`src/rtl/debounce_botones_pkg.sv`:
```
// Shared definitions for the button debouncer: channel state encoding and
// the default stability window for the 50 MHz board clock.
package debounce_botones_pkg;

    // Channel state encoding. The two WAIT states hold the candidate new level
    // until it has been stable long enough.
    typedef enum logic [1:0] {
        S_LOW       = 2'd0,
        S_WAIT_HIGH = 2'd1,
        S_HIGH      = 2'd2,
        S_WAIT_LOW  = 2'd3
    } estado_t;

    // 20 ms at 50 MHz.
    localparam int DEBOUNCE_CYCLES_DEF = 1000000;

endpackage

```
`src/rtl/debounce_botones_if.sv`:
```
// Button bundle: raw inputs toward the debouncer, clean level and edge
// pulses back out. master = board/stimulus side, slave = debouncer side.
interface debounce_botones_if #(
    parameter int N_BTN = 3
);
    logic [N_BTN-1:0] btn_raw;
    logic [N_BTN-1:0] btn_level;
    logic [N_BTN-1:0] btn_rise;
    logic [N_BTN-1:0] btn_fall;

    modport master (
        output btn_raw,
        input  btn_level,
        input  btn_rise,
        input  btn_fall
    );

    modport slave (
        input  btn_raw,
        output btn_level,
        output btn_rise,
        output btn_fall
    );
endinterface

```
`src/rtl/debounce_botones_canal.sv`:
```
// Single debounce channel: two-flop synchroniser, four-state acceptance FSM
// with a stability counter, and registered level/rise/fall outputs.
//
// state        | meaning
// -------------+------------------------------------------------------------
// S_LOW        | accepted level is 0, input agrees
// S_WAIT_HIGH  | accepted level is 0, input has been 1 for cnt samples
// S_HIGH       | accepted level is 1, input agrees
// S_WAIT_LOW   | accepted level is 1, input has been 0 for cnt samples
module debounce_canal
    import debounce_botones_pkg::*;
#(
    parameter int DEBOUNCE_CYCLES = DEBOUNCE_CYCLES_DEF
) (
    input  logic clk,
    input  logic rst,
    input  logic btn_raw,
    output logic btn_level,
    output logic btn_rise,
    output logic btn_fall
);

    localparam int                 CNT_W    = $clog2(DEBOUNCE_CYCLES + 1);
    localparam logic [CNT_W-1:0]   CNT_LAST = CNT_W'(DEBOUNCE_CYCLES - 1);

    logic             sync_q1;
    logic             btn_sync;
    estado_t          estado;
    logic [CNT_W-1:0] cnt;

    // Two-flop synchroniser; only btn_sync is used past this point.
    always_ff @(posedge clk) begin
        if (rst) begin
            sync_q1  <= 1'b0;
            btn_sync <= 1'b0;
        end else begin
            sync_q1  <= btn_raw;
            btn_sync <= sync_q1;
        end
    end

    // Acceptance FSM plus outputs registered from the current state; a rise
    // is the first cycle the registered level catches up with S_HIGH.
    always_ff @(posedge clk) begin
        if (rst) begin
            estado    <= S_LOW;
            cnt       <= '0;
            btn_level <= 1'b0;
            btn_rise  <= 1'b0;
            btn_fall  <= 1'b0;
        end else begin
            btn_level <= (estado == S_HIGH) || (estado == S_WAIT_LOW);
            btn_rise  <= (estado == S_HIGH) && !btn_level;
            btn_fall  <= (estado == S_LOW)  &&  btn_level;

            case (estado)
                S_LOW: begin
                    if (btn_sync) begin
                        estado <= S_WAIT_HIGH;
                        cnt    <= CNT_W'(1);
                    end else begin
                        cnt    <= '0;
                    end
                end
                S_WAIT_HIGH: begin
                    if (!btn_sync) begin
                        estado <= S_LOW;
                        cnt    <= '0;
                    end else if (cnt == CNT_LAST) begin
                        estado <= S_HIGH;
                        cnt    <= '0;
                    end else begin
                        cnt    <= cnt + 1'b1;
                    end
                end
                S_HIGH: begin
                    if (!btn_sync) begin
                        estado <= S_WAIT_LOW;
                        cnt    <= CNT_W'(1);
                    end else begin
                        cnt    <= '0;
                    end
                end
                S_WAIT_LOW: begin
                    if (btn_sync) begin
                        estado <= S_HIGH;
                        cnt    <= '0;
                    end else if (cnt == CNT_LAST) begin
                        estado <= S_LOW;
                        cnt    <= '0;
                    end else begin
                        cnt    <= cnt + 1'b1;
                    end
                end
                default: begin
                    estado <= S_LOW;
                    cnt    <= '0;
                end
            endcase
        end
    end

endmodule

```
`src/rtl/debounce_botones.sv`:
```
// Debouncer for the board push-buttons: N_BTN independent channels, each
// delivering a clean level and one-cycle rise/fall pulses.
module debounce_botones
    import debounce_botones_pkg::*;
#(
    parameter int N_BTN           = 3,
    parameter int DEBOUNCE_CYCLES = DEBOUNCE_CYCLES_DEF
) (
    input  logic               clk,
    input  logic               rst,
    debounce_botones_if.slave  bus
);

    logic [N_BTN-1:0] level_v;
    logic [N_BTN-1:0] rise_v;
    logic [N_BTN-1:0] fall_v;

    for (genvar i = 0; i < N_BTN; i++) begin : g_canal
        debounce_canal #(
            .DEBOUNCE_CYCLES (DEBOUNCE_CYCLES)
        ) u_canal (
            .clk       (clk),
            .rst       (rst),
            .btn_raw   (bus.btn_raw[i]),
            .btn_level (level_v[i]),
            .btn_rise  (rise_v[i]),
            .btn_fall  (fall_v[i])
        );
    end

    // Channel outputs are already registered; this just routes them out.
    always_comb begin
        bus.btn_level = level_v;
        bus.btn_rise  = rise_v;
        bus.btn_fall  = fall_v;
    end

endmodule

```
`src/flat_wrapper.sv`:
```
// flat-port wrapper written by rule: the top's interface ports become plain ports
module debounce_botones_flat import debounce_botones_pkg::*;
#(
    parameter int N_BTN           = 3,
    parameter int DEBOUNCE_CYCLES = DEBOUNCE_CYCLES_DEF
)
  (clk, rst, bus_btn_raw, bus_btn_level, bus_btn_rise, bus_btn_fall);
  debounce_botones_if #(.N_BTN(N_BTN)) bus_i ();
  input  logic clk;
  input  logic rst;
  input wire logic [$bits(bus_i.btn_raw)-1:0] bus_btn_raw;
  output wire logic [$bits(bus_i.btn_level)-1:0] bus_btn_level;
  output wire logic [$bits(bus_i.btn_rise)-1:0] bus_btn_rise;
  output wire logic [$bits(bus_i.btn_fall)-1:0] bus_btn_fall;
  assign bus_i.btn_raw = bus_btn_raw;
  assign bus_btn_level = bus_i.btn_level;
  assign bus_btn_rise = bus_i.btn_rise;
  assign bus_btn_fall = bus_i.btn_fall;
  debounce_botones #(.N_BTN(N_BTN), .DEBOUNCE_CYCLES(DEBOUNCE_CYCLES)) u_core (.clk(clk), .rst(rst), .bus(bus_i));
endmodule
```
`config.mk`:
```
export PLATFORM = ihp-sg13g2
export DESIGN_NAME = debounce_botones_flat
export DESIGN_NICKNAME = d
export VERILOG_FILES = /design/src/rtl/debounce_botones_pkg.sv /design/src/rtl/debounce_botones_if.sv /design/src/rtl/debounce_botones_canal.sv /design/src/rtl/debounce_botones.sv /design/src/flat_wrapper.sv
export SDC_FILE = /design/constraint.sdc
export NUM_CORES = 1
export LEC_CHECK = 0
export BUFFER_PORTS_ARGS = -buffer_cell sg13g2_buf_4
export CAP_MARGIN = 20
export CELL_PAD_IN_SITES_DETAIL_PLACEMENT = 0
export CELL_PAD_IN_SITES_GLOBAL_PLACEMENT = 1
export CORE_AREA = 18 18 145 148
export CTS_CLUSTER_DIAMETER = 120
export DETAILED_ROUTE_END_ITERATION = 12
export DIE_AREA = 0 0 163 166
export PLACE_DENSITY_LB_ADDON = 0.1
export SLEW_MARGIN = 20
export SYNTH_ARGS = -nofsm -noshare
export SYNTH_HDL_FRONTEND = slang
export SYNTH_SLANG_ARGS = --single-unit
export TNS_END_PERCENT = 50
```
`constraint.sdc`:
```
create_clock -name clk -period 1.11 [get_ports clk]
set_input_delay 0.0555 -clock clk [delete_from_list [all_inputs] [get_ports clk]]
set_output_delay 0.0555 -clock clk [all_outputs]
set_load 0.02 [all_outputs]
```
==> reports/qor.csv, run 1 <==
metric,value,unit
Post-route DRC,0,
number of buffers created by CTS,17,
antenna violations before repair,0,
Lkg Pwr,487,nW
total wire length,10800,um
max-fanout violation count,1,
WP data required,1.32,ns
mean post-synth cell area,18.0,um2
Site Rows,34,
Net Sw Power,0.000860,W
Routed wire per std cell,18.4,um
sequence of cells on the critical path,nand4_1 > buf_2 > or4_1 > buf_2 > or3_1 > a21oi_1,
Tapcells,0,
worst hold-check path type,in -> reg,
kind of critical path,reg -> reg,
TritonCTS clock tree,built,
post-synthesis register bit count,81,
placer congestion estimate,0.442,
initial DRC count,135,
HPWL after DPL,7870,um
crit path DAT,1.38,ns
post-route ant nets,0,
sequential area share after synthesis,55.6,%
Total Power,0.00597,W
cell-internal power,0.00511,W
Comb power frac,1.3,%
ant diodes,0,
largest fanout on the critical path,5,
share of layout cells above drive strength 1,10.1,%
Final Hold Viols,0,
max-cap violations,0,
Final Max Tran Viols,0,
failing checks,"fanout limit, setup timing",
stages on the worst setup path,6,
GRT Util Overall,5.73,%
Sw Ratio,14.4,%
top sig layer,Metal4,
placed cell area,8250,um2
Die Area,27100,um2
crit-path max cell delay,0.23,ns
H-tree depth,4,
WL Metal4,140,um
worst path buffer plus inverter count,2,
number of global-route vias before repair,3166,
yosys warns,1,
status,"finished, violations left",
CTS sink count,81,
drt pass-1 iters,4,
later-pin clock latency in the skew report,0.33,ns
CP Capture Type,flop,
fin nets,579,
worst setup margin,-0.0612,ns
slowest library cell on the worst path,or4_1,
Flop pwr share,66.4,%
vias,3071,
slew margin rel.,91.5,%
crit start category,flop,
Synth cell types,29,
PwrDens,664,nW/um2
first-pass GRT wire length,18300,um
Final Instance Area,9000,um2
Root Buffer Master,buf_4,
CP top delay family,simple AND/OR/NAND/NOR gates,
reg2reg path depth,6,
die width,163,um
largest net degree at the start of global routing,17,
Area Overhead vs Synth,26.1,%
Worst R2R Setup Slack,-0.06,ns
final core occ,55.2,%
Clock transition at path regs,0.04,ns
Setup WS pre-CTS,-0.0602,ns
Max VDD drop,10300,uV
min Tclk post-route,1.17,ns
final setup vio count,9,
core area,16300,um2
WHS Path Cells,3,
wl on Metal2,5950,um
critical path's most frequent cell,buf_2,
Worst Max-Slew Pin Slew,0.213,ns
clock power share,32.3,%
grt ovf,0,
Clock Path Buffers,2,
buffers added on ports,13,
Tcrit/Tclk final,106,%
clk_skew,0.00718,ns
Die Y,166,um
Metal3 WL post-DR,4710,um
max frequency,0.854,GHz
Top-Level Pins,14,
starting density of the core,43.8,%
RSZ-0062 raised after global routing,true,
Post-Syn Area,7130,um2
vias per cell,5.23,
post-synthesis cell count,397,
[logic make-up after synthesis]
kind of cell	after synthesis	share of synthesized area [%]
simple gates	181	24.6
flops	81	55.6
buf+inv	48	4.35
compound gates	42	6.18
xor+xnor	40	8.14
mux	4	1.02
other cells	1	0.102
[layer usage]
layer	up-vias	global-route usage [%]
Metal1	1726	-
Metal2	1304	13.7
Metal3	41	9.63
Metal4	0	0
Metal5	-	0
[layout by cell type, fill, tap and decap left out, types with 16 or more instances in the layout]
master	n
buf_1	73
buf_4	17
buf_8	17
dfrbpq_1	77
inv_1	39
nand2_1	18
nand3_1	17
nand4_1	19
nor2_1	43
o21ai_1	17
tiehi	81
xnor2_1	24
xor2_1	16
[sequential cells by signal, indices dropped and copies added, names as in the netlist]
| register | cells |
|---|---|
| u_core.g_canal.u_canal.btn_rise | 3 |
| u_core.g_canal.u_canal.cnt | 60 |
| u_core.g_canal.u_canal.btn_fall | 3 |
| u_core.g_canal.u_canal.sync_q1 | 3 |
| u_core.g_canal.u_canal.btn_sync | 3 |
| u_core.g_canal.u_canal.btn_level | 3 |
| u_core.g_canal.u_canal.estado | 6 |
[cells in the mapped netlist]
library cell / n / area (um2)
dfrbpq_1: 81 / 3970
nor2_1: 43 / 312
inv_1: 24 / 131
xnor2_1: 24 / 348
buf_1: 21 / 152
nand2_1: 19 / 138
nand4_1: 19 / 207
nand3_1: 17 / 154
o21ai_1: 17 / 154
xor2_1: 16 / 232
a21oi_1: 13 / 118
nor3_1: 13 / 118
or3_1: 13 / 165
nor2b_1: 12 / 109
nor4_1: 12 / 131
a221oi_1: 9 / 131
and4_1: 5 / 72.6
or2_1: 5 / 45.4
and3_1: 4 / 50.8
mux2_1: 4 / 72.6
nand2b_1: 4 / 36.3
nand3b_1: 4 / 50.8
or4_1: 4 / 58.1
a21o_1: 3 / 38.1
and2_1: 3 / 27.2
buf_2: 3 / 27.2
nor4_2: 3 / 65.3
or3_2: 1 / 14.5
tiehi: 1 / 7.26
[power by group through the flow]
stage                     registers (W)  clock network, W  logic [W]
after global routing            0.00396           0.00213  0.0000898
after CTS                       0.00396           0.00200  0.0000727
after detailed placement        0.00401                 0  0.0000636
after floorplan                 0.00401                 0  0.0000468
after global placement          0.00401                 0  0.0000635
final                           0.00397           0.00193  0.0000768
[timing repair]
action	in CTS	in global routing
pin swaps	4	18
setup buffers	2	14
setup endpoints to repair	17	41
hold endpoints to repair	9	0
hold buffers	4	0
resized for setup	3	16
[final timing paths]
path                                                        start                            endpoint
worst min-delay path                                          rst  u_core.g_canal[1].u_canal.btn_sync
worst max-delay path             u_core.g_canal[1].u_canal.cnt[3]   u_core.g_canal[1].u_canal.cnt[12]
worst max register to register   u_core.g_canal[1].u_canal.cnt[3]   u_core.g_canal[1].u_canal.cnt[12]
worst min register to register  u_core.g_canal[2].u_canal.sync_q1  u_core.g_canal[2].u_canal.btn_sync
[worst reg2reg max path, delay by kind of cell, from the launching register on]
family,cells,stage delay (ns)
compound gates,1,0.07
buf+inv,2,0.25
flops,1,0.18
simple gates,3,0.55
[layout make-up]
class | count | area, um2
tie cells | 81 | 588
repair buffers | 102 | 924
clock buffers | 17 | 392
multi-input cells | 267 | 2900
inverters | 24 | 131
flip-flops and latches | 81 | 3980
clock inverters | 15 | 81.6
fillers | 918 | 7290
[metrics by stage]
stage	setup TNS [ns]	hold slack (ns)	std cells
after floorplan	-0.0253	0.146	477
after global placement	-0.0453	0.215	535
after detailed placement	-0.338	0.215	535
after CTS	-0.147	0.239	573
after global routing	-1.78	0.232	587
final	-0.303	0.248	587
Power figures use the tool's default switching activity.
==> run 2: changes to the inputs <==
--- a/config.mk
+++ b/config.mk
@@ -14,6 +14,8 @@
 export DETAILED_ROUTE_END_ITERATION = 12
 export DIE_AREA = 0 0 163 166
 export PLACE_DENSITY_LB_ADDON = 0.1
+export RECOVER_POWER = 50
+export REMOVE_ABC_BUFFERS = 1
 export SLEW_MARGIN = 20
 export SYNTH_ARGS = -nofsm -noshare
 export SYNTH_HDL_FRONTEND = slang
==> run 2 against run 1 <==
Net effect: the run still ends with fanout limit, setup timing unresolved; clock power about the same; sequential share of layout area grew 0.60 points; routed wire length down 2.0%; flip-flop and latch count did not move; critical path type unchanged; highest routed layer unchanged.
==> reports/qor.csv, run 2 (same netlist as run 1, synthesis figures left out) <==
metric,value,unit,change
RSZ-0062 raised after global routing,true,,unchanged
Worst Max-Slew Pin Slew,0.226,ns,was 0.213 ns
ant diodes,0,,unchanged
GRT Util Overall,5.62,%,was 5.73%
placed cell count,532,,was 535
vias,3057,,was 3071
kind of critical path,reg -> reg,,unchanged
final core occ,54.6,%,was 55.2%
"commonest cells after routing, fill and taps aside","81 x buf_1, 81 x tiehi, 73 x dfrbpq_1",,"was 81 x tiehi, 77 x dfrbpq_1, 73 x buf_1"
share of layout cells above drive strength 1,8.72,%,was 10.1%
R2R Path End,u_core.g_canal[1].u_canal.cnt[14],,was u_core.g_canal[1].u_canal.cnt[12]
vias per cell,5.23,,about the same
largest net degree at the start of global routing,17,,unchanged
Final Hold Viols,0,,unchanged
Tcrit/Tclk final,103,%,was 106%
total wire length,10600,um,was 10800 um
Max VDD drop,7920,uV,was 10300 uV
largest fanout on the critical path,3,,was 5
CP Capture Type,flop,,unchanged
Die Y,166,um,unchanged
slew margin rel.,91.0,%,was 91.5%
Setup WS pre-CTS,-0.0581,ns,was -0.0602 ns
clk_skew,0.00388,ns,was 0.00718 ns
max-fanout violation count,1,,unchanged
hold_ws,0.237,ns,was 0.248 ns
min Tclk post-route,1.14,ns,was 1.17 ns
WHS Path Cells,3,,unchanged
TritonCTS clock tree,built,,unchanged
sequence of cells on the critical path,nand4_1 > buf_1 > or4_1 > or3_1 > a221oi_1,,was nand4_1 > buf_2 > or4_1 > buf_2 > or3_1 > a21oi_1
Tapcells,0,,unchanged
Root Buffer Master,buf_4,,unchanged
starting density of the core,43.8,%,unchanged
Hold Startpoint,bus_btn_raw[2],,was rst
fin nets,577,,was 579
grt ovf,0,,unchanged
biggest regs,"u_core.g_canal.u_canal.cnt x60, u_core.g_canal.u_canal.estado x6",,unchanged
slowest library cell on the worst path,or4_1,,unchanged
final setup vio count,4,,was 9
number of global-route vias before repair,3210,,was 3166
number of buffers created by CTS,17,,unchanged
later-pin clock latency in the skew report,0.33,ns,about the same
max FFs per register,60,,unchanged
worst setup margin,-0.0316,ns,was -0.0612 ns
CP top delay family,simple AND/OR/NAND/NOR gates,,unchanged
Post-route DRC,0,,unchanged
setup tns final,-0.0603,ns,was -0.303 ns
Clock transition at path regs,0.04,ns,about the same
Lkg Pwr,489,nW,was 487 nW
antenna violations before repair,0,,unchanged
worst hold-check path type,in -> reg,,unchanged
core area,16300,um2,unchanged
initial DRC count,109,,was 135
max-cap violations,0,,unchanged
crit start category,flop,,unchanged
Site Rows,34,,unchanged
placer congestion estimate,0.469,,was 0.442
worst path buffer plus inverter count,1,,was 2
post-route ant nets,0,,unchanged
Worst R2R Start,u_core.g_canal[1].u_canal.cnt[9],,was u_core.g_canal[1].u_canal.cnt[3]
crit-path max cell delay,0.22,ns,was 0.23 ns
status,"finished, violations left",,unchanged
WP data required,1.29,ns,was 1.32 ns
drt pass-1 iters,4,,unchanged
fin cells,585,,was 587
H-tree depth,4,,unchanged
hold endpoint,u_core.g_canal[2].u_canal.sync_q1,,was u_core.g_canal[1].u_canal.btn_sync
first-pass GRT wire length,17900,um,was 18300 um
Area Overhead vs Synth,24.6,%,was 26.1%
Routed wire per std cell,18.1,um,was 18.4 um
buffers added on ports,13,,unchanged
CTS sink count,81,,unchanged
Worst R2R Setup Slack,-0.03,ns,was -0.06 ns
HPWL after DPL,7780,um,was 7870 um
crit path DAT,1.32,ns,was 1.38 ns
Clock Path Buffers,2,,unchanged
max frequency,0.876,GHz,was 0.854 GHz
failing checks,"fanout limit, setup timing",,unchanged
die width,163,um,unchanged
Final Max Tran Viols,0,,unchanged
reg2reg path depth,5,,was 6
Die Area,27100,um2,unchanged
largest reg by FF count,u_core.g_canal.u_canal.cnt,,unchanged
Top-Level Pins,14,,unchanged
PwrDens,671,nW/um2,was 664 nW/um2
## run 2: layout make-up
cell class	count	area [um2]
Clock inverter	15	81.6
Clock buffer	17	392
Sequential cell	81	3980
Multi-Input combinational cell	267	2910
Fill cell	937	7390
Tie cell	81	588
Timing Repair Buffer	100	806
Inverter	24	131
## run 2: per-layer routing
layer | vias up | global-route usage (%) | routed length (um)
Metal3 | 35 | 9.06 | 4610
Metal4 | 0 | 0 | 136
Metal1 | 1720 | - | -
Metal5 | - | 0 | 0
Metal2 | 1302 | 13.9 | 5830
## run 2: worst max path at each step
stage / end / cells after the start / startpoint / slack, ns
5_1_grt: u_core.g_canal[1].u_canal.cnt[14] / 5 / u_core.g_canal[1].u_canal.cnt[9] / -0.13
6_report: u_core.g_canal[1].u_canal.cnt[14] / 5 / u_core.g_canal[1].u_canal.cnt[9] / -0.03
3_5_place_dp: u_core.g_canal[1].u_canal.estado[1] / 4 / u_core.g_canal[1].u_canal.cnt[3] / -0.06
4_1_cts: u_core.g_canal[1].u_canal.cnt[12] / 6 / u_core.g_canal[1].u_canal.cnt[0] / -0.02
3_3_place_gp: u_core.g_canal[1].u_canal.estado[1] / 4 / u_core.g_canal[1].u_canal.cnt[2] / -0.01
2_1_floorplan: u_core.g_canal[0].u_canal.cnt[17] / 4 / u_core.g_canal[0].u_canal.cnt[0] / -0.18
## run 2: tightest hold or removal path: stages
cell and delay (ns):
buf_4 0.06, nor2b_1 0.06, dlygate4sd3_1 0.36
## run 2: repair_timing
action,in CTS,in global routing
pin swaps,8,27
endpoints found under the hold margin,5,0
gates resized for setup,2,21
setup buffers,5,13
endpoints found under the setup margin,18,31
hold buffers,4,0
## run 2: report_power, final
group / total [W] / internal (W) / switching (W)
Sequential: 0.00397 / 0.00396 / 0.00000496
Combinational: 0.0000741 / 0.0000249 / 0.0000492
Clock: 0.00193 / 0.00113 / 0.000801
## run 2: stage by stage
step / total power, W / area [um2]
floorplan: 0.00405 / 7540
global placement: 0.00407 / 8210
detailed placement: 0.00407 / 8210
CTS: 0.00602 / 8800
global route: 0.00617 / 8890
finish: 0.00597 / 8890
==> run 3: changes to the inputs <==
--- a/config.mk
+++ b/config.mk
@@ -20,4 +20,4 @@
 export SYNTH_ARGS = -nofsm -noshare
 export SYNTH_HDL_FRONTEND = slang
 export SYNTH_SLANG_ARGS = --single-unit
-export TNS_END_PERCENT = 50
+export TNS_END_PERCENT = 10
==> constraint.sdc (replaced) <==
create_clock -name clk -period 1.03 [get_ports clk]
set_input_delay 0.0515 -clock clk [delete_from_list [all_inputs] [get_ports clk]]
set_output_delay 0.0515 -clock clk [all_outputs]
set_load 0.02 [all_outputs]
==> run 3 against run 2 <==
Net effect: the flow still finishes with violations (fanout limit, setup timing); sequential power up 7.6%; global-route usage about the same; setup slack lost 0.054 ns; clock power increased by 7%; first-iteration DRC count up 46%; total power grew 7.7%; maximum frequency grew 2.3%; flip-flop and latch count did not move; largest cell class unchanged.
==> reports/qor.csv, run 3 (same netlist as run 1, synthesis figures left out) <==
metric,value,unit,change
placer congestion estimate,0.467,,was 0.469
clk_skew,0.00391,ns,was 0.00388 ns
largest fanout on the critical path,5,,was 3
slew margin rel.,92.1,%,was 91.0%
Clock Path Buffers,2,,unchanged
Site Rows,34,,unchanged
TritonCTS clock tree,built,,unchanged
HPWL after DPL,8170,um,was 7780 um
max FFs per register,60,,unchanged
Sw Ratio,14.3,%,about the same
CP Capture Type,flop,,unchanged
hold_ws,0.249,ns,was 0.237 ns
PwrDens,708,nW/um2,was 671 nW/um2
Post-route DRC,0,,unchanged
antenna violations before repair,0,,unchanged
Worst Max-Slew Pin Slew,0.197,ns,was 0.226 ns
Die Area,27100,um2,unchanged
Max VDD drop,5970,uV,was 7920 uV
H-tree depth,4,,unchanged
later-pin clock latency in the skew report,0.33,ns,about the same
failing checks,"fanout limit, setup timing",,unchanged
Tcrit/Tclk final,108,%,was 103%
slowest library cell on the worst path,or4_1,,unchanged
max-cap violations,0,,unchanged
"commonest non-fill, non-tap cell in the layout",buf_1,,
Final Max Tran Viols,0,,unchanged
total wire length,10700,um,was 10600 um
largest net degree at the start of global routing,17,,unchanged
Final Hold Viols,0,,unchanged
kind of critical path,reg -> reg,,unchanged
Comb power frac,1.2,%,about the same
Routed wire per std cell,17.9,um,was 18.1 um
sequence of cells on the critical path,nand4_1 > buf_1 > or4_1 > buf_4 > or3_1 > a21oi_1,,was nand4_1 > buf_1 > or4_1 > or3_1 > a221oi_1
post-route ant nets,0,,unchanged
WP data required,1.24,ns,was 1.29 ns
fin nets,591,,was 577
initial DRC count,159,,was 109
Die Y,166,um,unchanged
crit-path max cell delay,0.21,ns,was 0.22 ns
first-pass GRT wire length,17900,um,about the same
number of buffers created by CTS,17,,unchanged
final setup vio count,17,,was 4
number of fill cells in the layout,915,,was 937
max-fanout violation count,1,,unchanged
vias,3080,,was 3057
RSZ-0062 raised after global routing,true,,unchanged
vias per cell,5.14,,was 5.23
Lkg Pwr,485,nW,was 489 nW
Area Overhead vs Synth,27.3,%,was 24.6%
Tapcells,0,,unchanged
share of layout cells above drive strength 1,11.5,%,was 8.72%
crit start category,flop,,unchanged
"commonest cells after routing, fill and taps aside","83 x buf_1, 81 x tiehi, 74 x dfrbpq_1",,"was 81 x buf_1, 81 x tiehi, 73 x dfrbpq_1"
cell-internal power,0.00551,W,was 0.00511 W
Net Sw Power,0.000917,W,was 0.000856 W
Clock transition at path regs,0.03,ns,was 0.04 ns
setup tns final,-0.635,ns,was -0.0603 ns
buffers added on ports,13,,unchanged
biggest regs,"u_core.g_canal.u_canal.cnt x60, u_core.g_canal.u_canal.estado x6",,unchanged
die width,163,um,unchanged
number of global-route vias before repair,3169,,was 3210
crit path DAT,1.32,ns,about the same
worst setup margin,-0.0857,ns,was -0.0316 ns
grt ovf,0,,unchanged
worst hold-check path type,in -> reg,,unchanged
Worst R2R Setup Slack,-0.09,ns,was -0.03 ns
Top-Level Pins,14,,unchanged
largest reg by FF count,u_core.g_canal.u_canal.cnt,,unchanged
Root Buffer Master,buf_4,,unchanged
ant diodes,0,,unchanged
starting density of the core,43.8,%,unchanged
Flop pwr share,66.5,%,was 66.4%
status,"finished, violations left",,unchanged
CTS sink count,81,,unchanged
min Tclk post-route,1.12,ns,was 1.14 ns
clock power share,32.3,%,about the same
core area,16300,um2,unchanged
max frequency,0.896,GHz,was 0.876 GHz
GRT Util Overall,5.63,%,was 5.62%
drt pass-1 iters,4,,unchanged
-- run 3: cell count changes in the layout (fill, tap and decap cells not counted), moves of 2 or more --
| cell | delta |
|---|---|
| buf_4 | +2 |
| buf_1 | +2 |
| nor3_1 | -3 |
| a21oi_2 | -2 |
| nor3_2 | +3 |
| nor4_1 | -2 |
| and2_2 | +2 |
| nor4_2 | +2 |
| a21oi_1 | +2 |
| buf_2 | +9 |
| and2_1 | -2 |
-- run 3: routing by layer --
layer / wire, um / GRT usage (%) / up-vias
Metal2: 6070 / 13.9 / 1300
Metal3: 4570 / 9.11 / 32
Metal1: - / - / 1748
Metal5: 0 / 0 / -
Metal4: 88 / 0 / 0
-- run 3: power groups by stage --
stage / clock (W) / combinational, W / sequential [W]
floorplan: 0 / 0.0000450 / 0.00432
global placement: 0 / 0.0000678 / 0.00432
detailed placement: 0 / 0.0000685 / 0.00432
CTS: 0.00214 / 0.0000782 / 0.00427
global route: 0.00227 / 0.0000931 / 0.00427
finish: 0.00207 / 0.0000801 / 0.00427
-- run 3: path summary, 6_finish.rpt --
| path | start | endpoint | cells after the start |
|---|---|---|---|
| setup / recovery | u_core.g_canal[1].u_canal.cnt[9] | u_core.g_canal[1].u_canal.cnt[12] | 6 |
| hold / removal | bus_btn_raw[1] | u_core.g_canal[1].u_canal.sync_q1 | 3 |
| setup reg to reg | u_core.g_canal[1].u_canal.cnt[9] | u_core.g_canal[1].u_canal.cnt[12] | 6 |
| hold reg to reg | u_core.g_canal[0].u_canal.sync_q1 | u_core.g_canal[0].u_canal.btn_sync | 1 |
-- run 3: worst max-delay path, delay by kind of cell (launching register included) --
kind	cells	cell delay, ns
and+or+nand+nor	3	0.51
buffers and inverters	2	0.21
DFF	1	0.19
AOI/OAI and AO/OA	1	0.08
-- run 3: timing repair --
item / in CTS / in global routing
endpoints found under the hold margin: 5 / 0
setup buffers: 5 / 1
pin swaps: 13 / 17
resized for setup: 15 / 21
hold buffers: 4 / 0
setup endpoints to repair: 33 / 47
-- run 3: area by class of cell --
class                      count  area, um2  share of cell area, %
sequential                    81       3980                   43.8
clock inverter                15       81.6                  0.899
tie                           81        588                   6.47
clock buffer                  17        392                   4.32
multi-input combinational    267       2950                   32.5
timing repair buffer         114        954                   10.5
inverter                      24        131                   1.44
-- run 3: stage by stage --
step	instances	worst slack [ns]	total power, W	util (%)	area [um2]
floorplan	453	-0.256	0.00436	-	7540
global placement	557	-0.0699	0.00439	51.6	8410
detailed placement	557	-0.152	0.00439	51.6	8410
CTS	598	-0.0625	0.00649	55.7	9070
global route	599	-0.154	0.00663	55.8	9080
finish	599	-0.0857	0.00643	55.8	9080
